--- config.mk ---
export PLATFORM = asap7
export DESIGN_NAME = sat_counter
export DESIGN_NICKNAME = d
export VERILOG_FILES = /design/src/rtl/seq_checker_sat.sv
export SDC_FILE = /design/constraint.sdc
export NUM_CORES = 1
export LEC_CHECK = 0
export ABC_AREA = 1
export ABC_CLOCK_PERIOD_IN_PS = 180
export BUFFER_PORTS_ARGS = -buffer_cell BUFx2_ASAP7_75t_R
export CORE_MARGIN = 1
export CORE_UTILIZATION = 30
export CORNER = BC
export CTS_CLUSTER_SIZE = 16
export DETAILED_ROUTE_END_ITERATION = 10
export PLACE_DENSITY_LB_ADDON = 0.08
export SETUP_SLACK_MARGIN = 20.0
export SYNTH_ARGS = -nofsm -noshare
export SYNTH_HDL_FRONTEND = slang
export SYNTH_SLANG_ARGS = --single-unit
export TNS_END_PERCENT = 30
--- constraint.sdc ---
# times in ps, capacitances in fF
create_clock -name clk -period 180 [get_ports clk]
set_clock_uncertainty 20 [all_clocks]
set_input_delay 18 -clock clk [delete_from_list [all_inputs] [get_ports clk]]
set_output_delay 18 -clock clk [all_outputs]
set_load 5 [all_outputs]
--- src/rtl/seq_checker_sat.sv ---
// ---------------------------------------------------------------------------
// sat_counter
// Saturating up-counter with synchronous clear.
//   clk   - clock, rising edge
//   rst   - synchronous active-high reset (count -> 0)
//   clr   - synchronous clear; a simultaneous inc leaves the count at 1
//   inc   - count one event
//   count - current count, sticks at all-ones
// ---------------------------------------------------------------------------
module sat_counter #(
    parameter int W = 8
) (
    input  logic         clk,
    input  logic         rst,
    input  logic         clr,
    input  logic         inc,
    output logic [W-1:0] count
);

    logic [W-1:0] count_r;

    // Count register: reset, then clear-then-count, then saturating increment.
    always_ff @(posedge clk) begin
        if (rst) begin
            count_r <= '0;
        end else if (clr) begin
            count_r <= inc ? W'(1) : '0;
        end else if (inc && (count_r != {W{1'b1}})) begin
            count_r <= count_r + W'(1);
        end else begin
            count_r <= count_r;
        end
    end

    assign count = count_r;

endmodule

# [Yosys cells after proc, flatten, opt, wreduce, memory -nomap -nowiden]
# Index checks and enable logic that the tools add are counted.
[totals] reg_bits=8 in_bits=4 output_inout_bits=8
[classes] addsub=1 eq_ne=1 mux=3 reduce_logical=2
[op_table] operator="8-bit 2-to-1 mux" count=2
[op_table] operator="8-bit by 1-bit adder with 8-bit output, second input constant" count=1
[op_table] operator="8-bit inequality test, second input constant" count=1
[op_table] operator="2-bit nonzero test" count=1
[op_table] operator="1-bit logical AND" count=1
[op_table] operator="1-bit 2-to-1 mux" count=1

# [Depth between registers and ports, before layout]
# Gate-level depths: netlist of the first run.
[depth] ltp_word=4 mapped_depth=6

# [Least setup slack after synthesis of the first run]
# Ideal clock, no wire load.
[synth_path] path_type="flip-flop to flip-flop" start="register count_r[1], in the netlist count[1]" end="register count_r[6], in the netlist count[6]" arrival_time_ps=153.1 path_slack_ps=-8.4 path_stages_with_launch=7 n_path_buf=0 period_less_slack_ps=188.4 cell_sequence="DFFHQNx1 -> NOR2x2 -> NAND2x2 -> OAI21x1 -> NAND2x2 -> AOI21x1 -> NOR2x2"
[synth_between] elab_chain_len=3
[synth_rtl] item="from (decl)" line="20" rtl="logic [W-1:0] count_r;"
[synth_rtl] item="from (signal assigned)" line="27" rtl="count_r <= inc ? W'(1) : '0;"
[synth_rtl] item="from (signal assigned)" line="29" rtl="count_r <= count_r + W'(1);"
[synth_rtl] item="from (signal assigned)" line="31" rtl="count_r <= count_r;"
[synth_rtl] item="8-bit by 1-bit adder with 8-bit output / 8-bit inequality test (equally long branches)" line="29, 28"
[synth_rtl] item="8-bit 2-to-1 mux / 1-bit logical AND (equally long branches)" line="28" rtl="end else if (inc && (count_r != {W{1'b1}})) begin"
[synth_rtl] item="8-bit 2-to-1 mux / 2-bit nonzero test (equally long branches)"
# Parallel ways exist; a longest one is shown, timed or not. The select of a mux whose other input is x is not followed.
# A chain may end at the register's enable or synchronous reset.

# [Worst setup path in the final report of the first run]
[layout_path] start="register count_r[1], in the netlist count[1]" end="register count_r[5], in the netlist count[5]"
# The elaborated chain is that of the path after synthesis.

==> metrics.md, run 1 <==
| Metric | Value |
|---|---|
| Status | `completed` |
| Max Cap Viol | `0` |
| Post-CTS sizing | `0` |
| Core utilization of the finished layout | `46.5%` |
| CTS tree | `done` |
| Unrepaired setup endpoints after global routing | `yes` |
| DRC Markers | `0` |
| GRT Overall Usage | `around 3.8%` |
| WHS | `~6.5 ps` |
| Nets | `103` |
| Number of nets with antenna violations after routing | `0` |
| Fin crit share | `90.5%` |
| Clock-pin transition on the worst setup and hold timing paths | `around 12 ps` |
| # diodes | `0` |
| Crit path buffers/inverters | `1` |
| CP Class | `flop to flop` |
| Fin crit period | `163 ps` |
| Largest area contributor in the netlist | `DFFHQNx1` |
| Peak Freq | `6140 MHz` |
| Vias in the first global route | `about 630` |
| Req. time, crit path | `179 ps` |
| Clk sinks | `8` |
| Setup crit end kind | `flop` |
| Top cells by count, synth | `14 x INVx1, 9 x AOI21x1, 8 x DFFHQNx1, 8 x NAND2x1, 7 x OAI21x1` |
| Initial core utilization | `a little under a third` |
| YS warnings | `1` |
| Synth Register Bits | `8` |
| Unique masters post-synth | `14` |
| Post-Place Setup Slack | `between 9 and 10 ps` |
| Total power | `around 0.15 mW` |
| Initial DRC count | `1` |
| # setup viols final | `0` |
| Seq/Total Area, Yosys | `31.1%` |
| Area share of the leading cell type in the synthesized netlist | `31.1%` |
| Largest stage delay on the critical path | `around 44 ps` |
| Drt wl/cell | `between 0.9 and 1 um` |
| I/O Pins | `12` |
| GP Congestion | `0.471` |
| Post-synth ARST share | `0%` |
| Area grow syn2layout | `49.5%` |
| Slew @ Worst Pin | `approximately 67 ps` |
| DRT Wirelength | `about 130 um` |
| CP cell instances | `NOR2x2 -> NAND2x2 -> OAI21x1 -> BUFx3 -> AO21x1 -> AOI21x1` |
| Crit path max fanout | `4` |
| Post-synth net total | `between 60 and 70` |
| Peak VDD IR | `3.78 mV` |
| Die H | `7.00 um` |
| Pre-antenna DRT Iters | `3` |
| Top FF cell, synth | `DFFHQNx1` |
| Via count | `580` |
| IO buf count | `11` |
| FP Rows | `18` |
| Die W | `7.00 um` |
| Post-DP HPWL | `between 100 and 150 um` |
| Worst Hold Class | `primary input to flop` |
| GRT overflow | `0` |
| Pwr dens | `approximately 13000 nW/um^2` |
| Leakage | `7.24 nW` |
| Post-route setup slack | `17.0 ps` |
| Core Box Area | `24.1 sq um` |
| CP top delay family | `flip-flops` |
| M3 wire length | `60 um` |
| Critical path's slowest cell | `DFFHQNx1` |
| Clock Path Buffers | `2` |
| DIE AREA | `49.0 sq um` |
| Max reg flops | `8` |
| Ratio of cells with drive above 1 in the final layout | `42.3%` |
| Top-count cell post-synth | `INVx1` |
| Root buf cell | `BUFx2` |
| Number of hold violations in the final report | `0` |
| Cells after Synth | `64` |
| Clk Latency, worst-skew pair | `28 ps` |
| Pin count of the biggest net entering global routing | `9` |
| Startpoint types | `flop` |
| First-pass GRT wire length | `239 um` |
| M4 routed WL | `8 um` |
| Clock buffer count from CTS | `3` |
| Syn_area_per_cell | `0.117 sq um` |
| Cell area after synthesis | `between 7 and 8 sq um` |
| H-tree depth | `1` |
| M2 WL | `56 um` |
| Worst path arrival time | `162 ps` |
| Synth area leaders | `DFFHQNx1 31%, AOI21x1 14%, OAI21x1 11%` |
| Slew margin rel. | `79.2%` |
| DR vias/cell | `4.36` |
| Max-slew violations | `0` |
==> layout by cell type, fill, tap and decap left out <==
cell type,instances
BUFx2,20
INVx1,14
BUFx3,13
AOI21x1,9
NAND2x1,8
DFFHQNx1,8
OAI21x1,7
NOR2x1,5
NAND3x1,3
NOR2x2,2
NAND2x2,2
AO21x1,2
INVx2,1
OA21x2,1
AND2x2,1
BUFx6f,1
==> per-layer routing <==
| layer | vias up | GRT usage (%) | share of wire [%] |
|---|---|---|---|
| M6 | 0 | 0 | 0 |
| M2 | 290 | 8.13 | 43 |
| M4 | 8 | 1.77 | 6.2 |
| M3 | 18 | 6.81 | 46 |
| M7 | - | 0 | 0 |
| M5 | 0 | 2.07 | 3.1 |
| M1 | 264 | - | - |
==> cell families (layout without fill, tap and decap cells) <==
group | after synthesis | in the layout | synth area share, %
flip-flops | 8 | 8 | 31.1
AO/OA/AOI/OAI | 19 | 19 | 28.5
AND/OR/NAND/NOR | 21 | 21 | 30.5
buffers and inverters | 16 | 49 | 9.90
==> power by group <==
group          switching, mW  internal [mW]  total [mW]
sequential           0.00145         0.0688      0.0703
combinational         0.0171         0.0118      0.0289
clock                 0.0236         0.0224      0.0460
==> through the flow <==
step	std cells	TNS, ps	instance area, sq um
final	133	0	11.2
after global routing	133	0	11.2
after CTS	131	0	11.1
after detailed placement	119	0	10.1
after global placement	119	0	10.1
after floorplan	64	-31.5	7.51
==> what timing repair did <==
| item | in CTS | in global routing |
|---|---|---|
| endpoints found under the setup margin | 4 | 7 |
| pin swaps | 5 | 1 |
| hold buffers | 6 | 0 |
| setup buffers | 3 | 2 |
| endpoints found under the hold margin | 3 | 0 |
| gates cloned | 0 | 0 |
==> worst min-delay path, cell delays in order <==
cell and delay (ps):
BUFx2 13, OAI21x1 8, NAND2x2 10, NAND2x1 10, AOI21x1 7
==> worst paths after layout <==
check                           startpoint  endpoint  slack, ps  depth (start not counted)
worst min register to register    count[4]  count[4]         28                          2
worst max-delay path              count[1]  count[5]         17                          6
worst max register to register    count[1]  count[5]         17                          6
worst min-delay path                   inc  count[7]          6                          5
==> area by class of cell <==
cell class / count / area (sq um)
Multi-Input combinational cell: 40 / 4.43
Inverter: 15 / 0.671
Fill cell: 141 / 12.9
Tap cell: 36 / 1.05
Clock buffer: 3 / 0.219
Timing Repair Buffer: 31 / 2.52
Sequential cell: 8 / 2.33
Power figures use the tool's default switching activity.
==> run 2: changes to the inputs <==
--- a/config.mk
+++ b/config.mk
@@ -14,6 +14,7 @@
 export CTS_CLUSTER_SIZE = 16
 export DETAILED_ROUTE_END_ITERATION = 10
 export PLACE_DENSITY_LB_ADDON = 0.08
+export RECOVER_POWER = 100
 export SETUP_SLACK_MARGIN = 20.0
 export SYNTH_ARGS = -nofsm -noshare
 export SYNTH_HDL_FRONTEND = slang
==> run 2 against run 1 <==
Total power is 0.69% lower. Largest cell class unchanged. Routed wire length is 0.77% higher. Combinational power is 3% lower. Critical path type unchanged. Design area is 2.1% lower. Via count is 0.17% lower.
==> metrics.md, run 2 (synthesis gave the netlist of run 1 again) <==
| Metric | Value |
|---|---|
| Worst Hold Class | `primary input to flop` |
| Initial DRC count | `1 (unchanged)` |
| P_int | `0.102 mW (-0.58%)` |
| Req. time, crit path | `180 ps (about the same)` |
| First-pass GRT wire length | `239 um (unchanged)` |
| CTS tree | `done` |
| GRT Overall Usage | `3.80% (unchanged)` |
| Reg2Reg Setup Slack | `15 ps (-2 ps)` |
| Largest stage delay on the critical path | `45 ps (about the same)` |
| Part of the power in registers | `48.7% (+0.3 points)` |
| Number of nets with antenna violations after routing | `0 (unchanged)` |
| Initial core utilization | `31.1% (unchanged)` |
| GRT overflow | `0 (unchanged)` |
| FP Rows | `18 (unchanged)` |
| Reg2reg start | `count[0]` |
| Worst path arrival time | `165 ps (+3 ps)` |
| Fin crit period | `165 ps (+2.25 ps)` |
| Pre-antenna DRT Iters | `2 (-1)` |
| CP cell instances | `NOR2x2 -> NAND2x1 -> OAI21x1 -> BUFx2 -> AO21x1 -> AOI21x1` |
| Nets | `103 (unchanged)` |
| Max Cap Viol | `0 (unchanged)` |
| H-tree depth | `1 (unchanged)` |
| Pwr dens | `13100 nW/um^2 (+1.4%)` |
| CP Class | `flop to flop` |
| DIE AREA | `49.0 sq um (unchanged)` |
| Post-DP HPWL | `110 um (unchanged)` |
| Clock-pin transition on the worst setup and hold timing paths | `12 ps (about the same)` |
| Vias in the first global route | `626 (unchanged)` |
| I/O Pins | `12 (unchanged)` |
| Clock power frac | `32.0% (+0.3 points)` |
| Most frequent cells in the layout | `28 x BUFx2, 14 x INVx1, 10 x NAND2x1` |
| Max-slew violations | `0 (unchanged)` |
| Root buf cell | `BUFx2` |
| Fin crit share | `91.8% (+1.2 points)` |
| Status | `completed` |
| Clock Path Buffers | `2 (unchanged)` |
| Sw frac | `29.0% (-0.074 points)` |
| Post-CTS sizing | `0 (unchanged)` |
| Crit path from | `count[0]` |
| Clk Latency, worst-skew pair | `28 ps (about the same)` |
| Via count | `579 (-0.17%)` |
| Slew @ Worst Pin | `66.8 ps (+0.152 ps)` |
| Die H | `7.00 um (unchanged)` |
| DRC Markers | `0 (unchanged)` |
| Leakage | `6.73 nW (-7.0%)` |
| Crit path to | `count[3]` |
| Number of hold violations in the final report | `0 (unchanged)` |
| Critical path's slowest cell | `DFFHQNx1` |
| IO buf count | `11 (unchanged)` |
| WHS | `9.43 ps (+2.98 ps)` |
| Cell Area, Placed | `10.1 sq um (unchanged)` |
| Setup crit end kind | `flop` |
| Crit path max fanout | `5 (+1)` |
| Peak Freq | `6050 MHz (-1.4%)` |
| DR vias/cell | `4.35 (-0.17%)` |
| Clk sinks | `8 (unchanged)` |
| # setup viols final | `0 (unchanged)` |
| Crit Reg-Reg Endpoint | `count[3]` |
| # diodes | `0 (unchanged)` |
| Peak VDD IR | `3.72 mV (-1.5%)` |
| Drt wl/cell | `0.985 um (+0.77%)` |
| Slew margin rel. | `79.1% (about the same)` |
| Core utilization of the finished layout | `45.5% (-0.97 points)` |
| Max reg flops | `8 (unchanged)` |
| Pin count of the biggest net entering global routing | `9 (unchanged)` |
| Core Box Area | `24.1 sq um (unchanged)` |
| Area grow syn2layout | `46.4%` |
| Commonest non-fill, non-tap cell in the layout | `BUFx2` |
| DRT Wirelength | `131 um (+0.77%)` |
| Die W | `7.00 um (unchanged)` |
| Clock buffer count from CTS | `3 (unchanged)` |
| Logic pwr share | `19.3% (-0.6 points)` |
| Total power | `0.144 mW (-0.69%)` |
| NetSw | `0.0418 mW (-0.94%)` |
| Fin area | `11.0 sq um (-2.1%)` |
| Reg2reg path depth | `6 (unchanged)` |
| Unrepaired setup endpoints after global routing | `yes` |
| GP Congestion | `0.471 (unchanged)` |
| Ratio of cells with drive above 1 in the final layout | `40.2% (-2.1 points)` |
| Startpoint types | `flop` |
[run 2: layout make-up]
type	count	area (sq um)
fill	143	13.2
multi-input combinational	40	4.32
timing repair buffer	31	2.41
sequential	8	2.33
tap	36	1.05
inverter	15	0.671
clock buffer	3	0.219
[run 2: worst min-delay path by stage]
stage	cells past startpoint	startpoint	end	slack, ps
2_1_floorplan	1	rst	count[0]	-7
3_3_place_gp	2	rst	count[0]	6
3_5_place_dp	2	rst	count[0]	6
4_1_cts	5	inc	count[7]	7
5_1_grt	5	rst	count[0]	11
6_report	5	inc	count[7]	9
[run 2: metrics by stage]
stage | setup slack [ps] | TNS, ps | instances
2_1_floorplan | -8.37 | -31.5 | 64
3_3_place_gp | 9.51 | 0 | 119
3_5_place_dp | 9.21 | 0 | 119
4_1_cts | 16.4 | 0 | 131
5_1_grt | 8.43 | 0 | 133
6_report | 14.8 | 0 | 133
[run 2: what timing repair did]
| action | 4_1_cts | 5_1_grt |
|---|---|---|
| pin swaps | 5 | 1 |
| endpoints found under the setup margin | 4 | 7 |
| hold endpoints to repair | 3 | 0 |
| hold buffers | 6 | 0 |
| setup buffers | 3 | 2 |
[run 2: power by group through the flow]
stage	registers (mW)	clock network (mW)	logic, mW
after global placement	0.0723	0	0.0264
after global routing	0.0703	0.0495	0.0294
after CTS	0.0703	0.0465	0.0292
after floorplan	0.0726	0	0.0187
after detailed placement	0.0723	0	0.0263
final	0.0703	0.0461	0.0279
[run 2: worst max-delay path: cells and delay by family (launching register included)]
family,cells,cell delay [ps]
buffers and inverters,1,23
flip-flops,1,45
AO/OA/AOI/OAI,3,40
AND/OR/NAND/NOR,2,28
[run 2: per-layer routing]
| layer | share of wire (%) | vias up | wire length [um] | track usage (%) |
|---|---|---|---|---|
| M6 | 0 | 0 | 0 | 0 |
| M7 | 0 | - | 0 | 0 |
| M3 | 45 | 17 | 59 | 6.81 |
| M2 | 44 | 289 | 57 | 8.13 |
| M4 | 6.1 | 9 | 8 | 1.77 |
| M1 | - | 264 | - | - |
| M5 | 3.8 | 0 | 5 | 2.07 |
